### src/rtl/div_share_sched.sv
// Round-robin arbiter sharing one iterative divider among N_REQ requesters.
// Handles divide-by-zero locally and aborts hung divisions with a watchdog.
module div_share_sched #(
   parameter int unsigned N_REQ   = 4,
   parameter int unsigned DW      = 32,
   parameter int unsigned TMO_CYC = 64
) (
   input  logic                clk_i,
   input  logic                rst_i,
   input  logic [N_REQ-1:0]    req_valid_i,
   output logic [N_REQ-1:0]    req_ready_o,
   input  logic [N_REQ*DW-1:0] req_a_i,
   input  logic [N_REQ*DW-1:0] req_b_i,
   output logic                div_start_o,
   output logic [DW-1:0]       div_a_o,
   output logic [DW-1:0]       div_b_o,
   input  logic                div_ready_i,
   input  logic                div_end_i,
   input  logic [DW-1:0]       div_quotient_i,
   input  logic [DW-1:0]       div_remainder_i,
   output logic [N_REQ-1:0]    rsp_valid_o,
   input  logic [N_REQ-1:0]    rsp_ready_i,
   output logic [DW-1:0]       rsp_quotient_o,
   output logic [DW-1:0]       rsp_remainder_o,
   output logic                rsp_div0_o,
   output logic                rsp_tmo_o,
   output logic                busy_o
);

   localparam int unsigned IW = (N_REQ > 1) ? $clog2(N_REQ) : 1;
   localparam int unsigned CW = $clog2(TMO_CYC) + 1;

   typedef enum logic [1:0] {StIdle, StIssue, StWait, StResp} state_e;

   state_e          state_q, state_d;
   logic [IW-1:0]   ptr_q, ptr_d;
   logic [IW-1:0]   id_q, id_d;
   logic [DW-1:0]   a_q, a_d;
   logic [DW-1:0]   b_q, b_d;
   logic [DW-1:0]   quo_q, quo_d;
   logic [DW-1:0]   rem_q, rem_d;
   logic            div0_q, div0_d;
   logic            tmo_q, tmo_d;
   logic [CW-1:0]   cnt_q, cnt_d;

   logic            gnt_found;
   logic [IW-1:0]   gnt;
   logic [DW-1:0]   gnt_a, gnt_b;
   logic            div_start;

   // Requester index 'off' positions above 'base', wrapping modulo N_REQ.
   function automatic logic [IW-1:0] rr_idx(input logic [IW-1:0] base, input int unsigned off);
      int unsigned sum;
      sum = (32'(base) + off) % N_REQ;
      return IW'(sum);
   endfunction

   always_comb begin
      gnt_found = 1'b0;
      gnt       = '0;
      for (int unsigned off = 0; off < N_REQ; off++) begin
         if (!gnt_found && req_valid_i[rr_idx(ptr_q, off)]) begin
            gnt_found = 1'b1;
            gnt       = rr_idx(ptr_q, off);
         end
      end
   end

   always_comb begin
      gnt_a = '0;
      gnt_b = '0;
      for (int unsigned k = 0; k < N_REQ; k++) begin
         if (gnt == IW'(k)) begin
            gnt_a = req_a_i[k*DW +: DW];
            gnt_b = req_b_i[k*DW +: DW];
         end
      end
   end

   always_comb begin
      state_d   = state_q;
      ptr_d     = ptr_q;
      id_d      = id_q;
      a_d       = a_q;
      b_d       = b_q;
      quo_d     = quo_q;
      rem_d     = rem_q;
      div0_d    = div0_q;
      tmo_d     = tmo_q;
      cnt_d     = cnt_q;
      div_start = 1'b0;
      unique case (state_q)
         StIdle: begin
            if (gnt_found) begin
               id_d  = gnt;
               a_d   = gnt_a;
               b_d   = gnt_b;
               ptr_d = rr_idx(gnt, 1);
               if (gnt_b == '0) begin
                  quo_d   = '1;
                  rem_d   = gnt_a;
                  div0_d  = 1'b1;
                  tmo_d   = 1'b0;
                  state_d = StResp;
               end else begin
                  state_d = StIssue;
               end
            end
         end
         StIssue: begin
            if (div_ready_i) begin
               div_start = 1'b1;
               cnt_d     = '0;
               state_d   = StWait;
            end
         end
         StWait: begin
            cnt_d = cnt_q + CW'(1);
            // The end pulse takes priority over a simultaneous watchdog expiry.
            if (div_end_i) begin
               quo_d   = div_quotient_i;
               rem_d   = div_remainder_i;
               div0_d  = 1'b0;
               tmo_d   = 1'b0;
               state_d = StResp;
            end else if (cnt_q == CW'(TMO_CYC - 1)) begin
               quo_d   = '0;
               rem_d   = '0;
               div0_d  = 1'b0;
               tmo_d   = 1'b1;
               state_d = StResp;
            end
         end
         StResp: begin
            if (rsp_ready_i[id_q]) begin
               state_d = StIdle;
            end
         end
         default: state_d = StIdle;
      endcase
   end

   always_ff @(posedge clk_i or posedge rst_i) begin
      if (rst_i) begin
         state_q <= StIdle;
         ptr_q   <= '0;
         id_q    <= '0;
         a_q     <= '0;
         b_q     <= '0;
         quo_q   <= '0;
         rem_q   <= '0;
         div0_q  <= 1'b0;
         tmo_q   <= 1'b0;
         cnt_q   <= '0;
      end else begin
         state_q <= state_d;
         ptr_q   <= ptr_d;
         id_q    <= id_d;
         a_q     <= a_d;
         b_q     <= b_d;
         quo_q   <= quo_d;
         rem_q   <= rem_d;
         div0_q  <= div0_d;
         tmo_q   <= tmo_d;
         cnt_q   <= cnt_d;
      end
   end

   always_comb begin
      req_ready_o = '0;
      rsp_valid_o = '0;
      // Gated by rst_i so outputs read zero throughout reset.
      if (state_q == StIdle && gnt_found && !rst_i) begin
         req_ready_o[gnt] = 1'b1;
      end
      if (state_q == StResp) begin
         rsp_valid_o[id_q] = 1'b1;
      end
   end

   assign div_start_o     = div_start;
   assign div_a_o         = a_q;
   assign div_b_o         = b_q;
   assign rsp_quotient_o  = (state_q == StResp) ? quo_q : '0;
   assign rsp_remainder_o = (state_q == StResp) ? rem_q : '0;
   assign rsp_div0_o      = (state_q == StResp) && div0_q;
   assign rsp_tmo_o       = (state_q == StResp) && tmo_q;
   assign busy_o          = (state_q != StIdle);

endmodule

### config.mk
export PLATFORM = asap7
export DESIGN_NAME = div_share_sched
export DESIGN_NICKNAME = d
export VERILOG_FILES = /design/src/rtl/div_share_sched.sv
export SDC_FILE = /design/constraint.sdc
export NUM_CORES = 1
export LEC_CHECK = 0
export BUFFER_PORTS_ARGS = -buffer_cell BUFx2_ASAP7_75t_R
export CAP_MARGIN = 30
export CORE_MARGIN = 1.5
export CORE_UTILIZATION = 40
export CORNER = BC
export CTS_CLUSTER_SIZE = 8
export DETAILED_ROUTE_END_ITERATION = 16
export PLACE_DENSITY_LB_ADDON = 0.12
export SYNTH_ARGS = -nofsm -noshare
export SYNTH_HDL_FRONTEND = slang
export SYNTH_SLANG_ARGS = --single-unit
### constraint.sdc
# times in ps, capacitances in fF
create_clock -name clk_i -period 1190 [get_ports clk_i]
set_input_delay 119 -clock clk_i [delete_from_list [all_inputs] [get_ports clk_i]]
set_output_delay 119 -clock clk_i [all_outputs]
set_load 2 [all_outputs]
==> flow_summary.json, run 1 <==
{
  "vias": 14500,
  "start_util": 0.407,
  "overflow": 0,
  "outcome": "completed",
  "timing.critical_path.to_type": "flip-flop",
  "path_clk_slew_ps": 13,
  "numCtsBuffers": 17,
  "layout.nets": 2149,
  "syn-instance-count": 1302,
  "portBuffers": 471,
  "holdWs_ps": 38.2,
  "setup_tns_ps": 0,
  "grt_pass1_wl_mm": 7.67,
  "track_usage": 0.112,
  "cts-htree-levels": 4,
  "detail_route.wl_per_cell_um": 2.64,
  "die_area_um2": 544,
  "synth_warnings": 1,
  "finalWirelength_mm": 5.22,
  "fin_skew_ps": 3.26,
  "die_w_um": 23.3,
  "slew_headroom": 0.00965,
  "ys_seq_area_frac": 0.328,
  "max-cap-violations": 0,
  "drive_above_1_share": 0.475,
  "drt_iter0_markers": 377,
  "synth_area_um2": 165,
  "setup_viol": 0,
  "drt-pass1-iter-count": 3,
  "antenna_cells": 0,
  "worstMarginPinSlew_ps": 317,
  "vias_per_cell": 7.32,
  "ioPinCount": 472,
  "place_congestion": 0.595,
  "drv_slew": 0,
  "ctsHoldBuffers": 0,
  "drtAntennaViolNets": 0,
  "worstRegToRegCells": 11,
  "ir_worst_vdd_mv": 2.26,
  "p_leak_uw": 0.107,
  "fmax_mhz": 1660,
  "hpwl_mm": 3.92,
  "fillers": 2301,
  "die_h_um": 23.3,
  "ys_types": 37,
  "cts_num_sinks": 143,
  "worstPathRequired_ps": 1235,
  "cts_resized": 0,
  "grt_pass1_vias": 13500,
  "cts.root.buffer_cell": "BUFx4",
  "area_growth_pct": 25.6,
  "clock_latency_ps": 62,
  "final.min_clock_period_ps": 601,
  "hold_viol": 0,
  "ys_ff_latch": 143,
  "clockBufferDepth": 2,
  "crit_type": "primary input to flip-flop",
  "coreArea_um2": 406,
  "holdPathStages": 1,
  "drcViolationCount": 0,
  "fin_crit_sh": 0.505,
  "cp.arrival_ps": 646,
  "synth_area_per_cell_um2": 0.127,
  "cts_setup_buffers": 0,
  "rows": 74,
  "rsz0062_at_grt": "no",
  "start_kind": "primary input",
  "grt_max_degree": 132,
  "path_max_fanout": 49,
  "cts_tree": "built",
  "hold_class": "flip-flop to flip-flop",
  "power_density_nw_per_um2": 7780
}
-- path summary, 6_finish.rpt --
path	startpoint	end	slack (ps)
worst max-delay path	req_valid_i[1]	quo_q[25]$_DFFE_PP0P_	589
worst min-delay path	div_b_o[13]$_DFFE_PP0P_	div_b_o[13]$_DFFE_PP0P_	38
worst max register to register	ptr_q[0]$_DFFE_PP0P_	quo_q[25]$_DFFE_PP0P_	603
worst min register to register	div_b_o[13]$_DFFE_PP0P_	div_b_o[13]$_DFFE_PP0P_	38
max in group asynchronous	rst_i	quo_q[25]$_DFFE_PP0P_	990
min in group asynchronous	rst_i	div_b_o[1]$_DFFE_PP0P_	67
-- state kept, by name (all words and copies together), names as in the netlist, 2 cells and up --
register  count
div_b_o      32
id_q          2
ptr_q         2
rem_q        32
div_a_o      32
cnt_q         7
state_q       2
quo_q        32
-- kinds of logic (layout without fill, tap and decap cells) --
| group | count (synthesis) | in the layout | synth area share |
|---|---|---|---|
| AO/OA/AOI/OAI | 451 | 451 | 0.330 |
| XOR/XNOR | 1 | 1 | 0.000971 |
| buffers and inverters | 250 | 636 | 0.0931 |
| flip-flops | 143 | 143 | 0.328 |
| other | 1 | 143 | 0.000265 |
| AND/OR/NAND/NOR | 456 | 456 | 0.247 |
-- critical path: stages --
cell,delay (ps)
BUFx2,16
AO21x1,19
NAND2x1,12
OAI21x1,55
BUFx3,40
AOI21x1,40
AO22x1,24
AND4x1,22
AND5x1,32
BUFx3,45
AND3x2,69
AO21x1,24
-- routing by layer --
| layer | vias up | global-route usage | routed length, um |
|---|---|---|---|
| M3 | 1030 | 0.203 | 2270 |
| M7 | - | 0 | 0 |
| M1 | 5422 | - | - |
| M6 | 0 | 0 | 0 |
| M2 | 7743 | 0.239 | 1870 |
| M4 | 280 | 0.0602 | 674 |
| M5 | 6 | 0.0538 | 410 |
-- final cells by class --
class | instances | area, um2 | share of cell area
Clock inverter | 10 | 0.904 | 0.00436
Inverter | 120 | 5.31 | 0.0256
Timing Repair Buffer | 484 | 36.5 | 0.176
Clock buffer | 22 | 4.20 | 0.0202
Tap cell | 148 | 4.32 | 0.0208
Sequential cell | 143 | 54.2 | 0.261
Tie cell | 143 | 6.25 | 0.0302
Multi-Input combinational cell | 908 | 95.7 | 0.461
-- report_power, final --
part	total [uW]	internal (uW)	switching [uW]
combinational	1050	516	537
clock	181	103	77.9
sequential	381	315	65.4
-- cells in the mapped netlist --
cell         number  area share
AO21x1          180       0.095
TIEHIx1           1     0.00026
AOI211x1          1      0.0011
BUFx6f            4      0.0035
OR5x1             1     0.00071
AO221x2           1     0.00097
AND5x1            3      0.0021
AND3x2            1     0.00062
AO211x2          28       0.040
NAND2x1          62       0.033
AOI21x1           9      0.0064
OR2x2             6      0.0032
OR3x1            38       0.020
BUFx3             9      0.0048
BUFx2           116       0.051
OR5x2             1     0.00079
OAI22x1          13       0.011
AO32x1           32       0.023
OA211x2          63       0.044
INVx1           118       0.031
OA21x2           53       0.033
NOR3x1            1     0.00097
DFFASRHQNx1     143        0.33
AND2x2          162       0.086
XNOR2x2           1     0.00097
OAI21x1          20       0.014
AND3x1           52       0.028
NAND3x1           1     0.00097
AO31x2           32       0.045
AO22x1            8      0.0064
OA22x2            1     0.00088
OR4x1            37       0.023
AND4x1            7      0.0043
BUFx12f           1      0.0016
NOR2x1           84       0.044
AOI22x1          10      0.0088
INVx2             2     0.00071
-- cells in the final DEF, fill, tap and decap left out, drive strengths merged, types with 2 or more instances in the layout --
| cell type | instances |
|---|---|
| AO22 | 8 |
| AOI21 | 9 |
| AND5 | 3 |
| NAND2 | 62 |
| OA211 | 63 |
| NOR2 | 84 |
| AND3 | 53 |
| AND4 | 7 |
| OAI22 | 13 |
| AO31 | 32 |
| OR4 | 37 |
| BUF | 506 |
| TIEHI | 143 |
| AO32 | 32 |
| OAI21 | 20 |
| INV | 130 |
| AO21 | 180 |
| OR3 | 38 |
| DFFASRHQN | 143 |
| OR5 | 2 |
| AO211 | 28 |
| OA21 | 53 |
| AND2 | 162 |
| AOI22 | 10 |
| OR2 | 6 |
-- metrics by stage --
step | util | setup WS (ps) | area, um2 | total power [uW] | std cells
5_1_grt | 0.511 | 598 | 207 | 1670 | 1978
4_1_cts | 0.510 | 652 | 207 | 1610 | 1977
6_report | 0.511 | 589 | 207 | 1610 | 1978
3_5_place_dp | 0.498 | 587 | 202 | 1430 | 1945
3_3_place_gp | 0.496 | 576 | 201 | 1420 | 1942
2_1_floorplan | - | 558 | 171 | 1240 | 1444
Note: power is estimated with default switching activity, not from simulation.
==> run 2, diff against run 1 <==
Clock period 1190 ps to 570 ps, I/O delays scaled along.
==> flow_summary.json, run 2 (synthesis results as in run 1) <==
{
  "outcome": "completed",
  "die_w_um": 23.3,
  "coreArea_um2": 406,
  "rows": 74,
  "total_power_uw": 3360,
  "rsz0062_at_grt": "no",
  "drtAntennaViolNets": 0,
  "final.min_clock_period_ps": 484,
  "cts-htree-levels": 4,
  "r2r_start": "ptr_q[0]$_DFFE_PP0P_",
  "cts_tree": "built",
  "grt_use_m2": 0.249,
  "reg2reg_to": "rem_q[2]$_DFFE_PP0P_",
  "die_area_um2": 544,
  "cp.arrival_ps": 541,
  "busiest_layer": "M2",
  "cp_slowest_cell": "OA21x2",
  "start_util": 0.407,
  "antenna_cells": 0,
  "path_clk_slew_ps": 12,
  "layout.nets": 2153,
  "final_common_cell": "BUFx2",
  "gr-usage-m4": 0.0613,
  "hold_viol": 0,
  "overflow": 0,
  "worstPathRequired_ps": 627,
  "path_max_fanout": 53,
  "regArea_um2": 54.2,
  "fin_skew_ps": 3.60,
  "slew_headroom": 0.349,
  "setup_viol": 0,
  "ioPinCount": 472,
  "p_leak_uw": 0.106,
  "multi_input_area_um2": 95.7,
  "worstRegToRegCells": 9,
  "layout_common_cells": "BUFx2 (471), AO21x1 (180), AND2x2 (162)",
  "clockBufferDepth": 2,
  "grt_pass1_vias": 13400,
  "setup_ws_ps": 86.2,
  "drive_above_1_share": 0.477,
  "drcViolationCount": 0,
  "vias": 14700,
  "fillers": 2301,
  "gr-usage-m3": 0.203,
  "vias_per_cell": 7.40,
  "post-place-cells": 1950,
  "cpMostUsedCell": "OA21x2",
  "cts_num_sinks": 143,
  "hpwl_mm": 3.99,
  "wl_m4_um": 686,
  "m3WireLength_mm": 2.28,
  "setup_tns_ps": 0,
  "timing.critical_path.to_type": "flip-flop",
  "clock_latency_ps": 64,
  "finalWirelength_mm": 5.34,
  "ir_worst_vdd_mv": 5.35,
  "start_kind": "flip-flop",
  "drv_slew": 0,
  "die_h_um": 23.3,
  "drt_iter0_markers": 335,
  "grt_max_degree": 99,
  "drt-pass1-iter-count": 4,
  "portBuffers": 471,
  "ff2ff_setup_slack_ps": 86,
  "grt_pass1_wl_mm": 7.76,
  "ctsHoldBuffers": 0,
  "crit_chain": "AO22x1, OA21x2, BUFx3, AND2x2, OR3x1, OA21x2, AO21x1, OR4x1, OA211x2",
  "max_stage_delay_ps": 76,
  "place_congestion": 0.599,
  "hold_class": "primary input to async pin",
  "final_cells": 1982,
  "cts_setup_buffers": 0,
  "worstMarginPinSlew_ps": 208,
  "track_usage": 0.115,
  "power_density_nw_per_um2": 16200,
  "fin_crit_sh": 0.849,
  "fmax_mhz": 2070,
  "wl_m2_mm": 1.95,
  "pre_cts_slack_ps": 101,
  "dpl_cell_area_um2": 202,
  "crit_type": "flip-flop to flip-flop",
  "cts_resized": 0,
  "cts.root.buffer_cell": "BUFx4",
  "fin_area_um2": 207,
  "detail_route.wl_per_cell_um": 2.69,
  "max-cap-violations": 0,
  "area_growth_pct": 25.5,
  "numCtsBuffers": 17
}
-- run 2: cell types whose count changed in the layout (fill, tap and decap cells not counted), moves of 2 or more --
cell	change
BUFx3	+6
BUFx16f	-4
BUFx6f	+2
INVx3	+2
INVx4	-2
-- run 2: cell type report --
cell class | instances | area share
flip-flops and latches | 143 | 0.262
repair buffers | 488 | 0.174
well taps | 148 | 0.0208
tie cells | 143 | 0.0302
clock inverters | 10 | 0.00528
multi-input cells | 908 | 0.462
inverters | 120 | 0.0256
clock buffers | 22 | 0.0208
-- run 2: layer usage --
| metal | up-vias | part of all wire |
|---|---|---|
| M7 | - | 0 |
| M6 | 2 | 0 |
| M5 | 6 | 0.079 |
| M4 | 294 | 0.13 |
| M3 | 1055 | 0.43 |
| M2 | 7878 | 0.36 |
| M1 | 5430 | - |
-- run 2: per-stage QoR --
step | utilization | hold slack, ps
final | 0.511 | 9.26
after CTS | 0.511 | 10.5
after global placement | 0.498 | 37.8
after global routing | 0.511 | 7.83
after detailed placement | 0.498 | 37.9
after floorplan | - | 36.9
-- run 2: where the power goes --
part | total (uW) | internal, uW | leakage (uW) | switching, uW
logic | 2180 | 1060 | 0.0850 | 1120
clock network | 386 | 220 | 0.00471 | 166
registers | 797 | 658 | 0.0165 | 139
-- run 2: worst max-delay path by stage --
stage                         start                     to  slack, ps  cells after the start
6_report       ptr_q[0]$_DFFE_PP0P_   rem_q[2]$_DFFE_PP0P_         86                      9
2_1_floorplan                 rst_i         req_ready_o[0]         62                      2
5_1_grt        ptr_q[0]$_DFFE_PP0P_   rem_q[2]$_DFFE_PP0P_         86                      9
4_1_cts        ptr_q[0]$_DFFE_PP0P_  rem_q[17]$_DFFE_PP0P_        120                      9
3_3_place_gp         req_valid_i[3]  rem_q[20]$_DFFE_PP0P_        104                     11
3_5_place_dp         req_valid_i[3]  rem_q[17]$_DFFE_PP0P_        101                     11
-- run 2: critical path, delay by kind of cell, from the launching register on --
| kind | cells | cell delay [ps] |
|---|---|---|
| AOI/OAI and AO/OA | 5 | 211 |
| and+or+nand+nor | 3 | 89 |
| buffers and inverters | 1 | 46 |
| DFF | 1 | 54 |
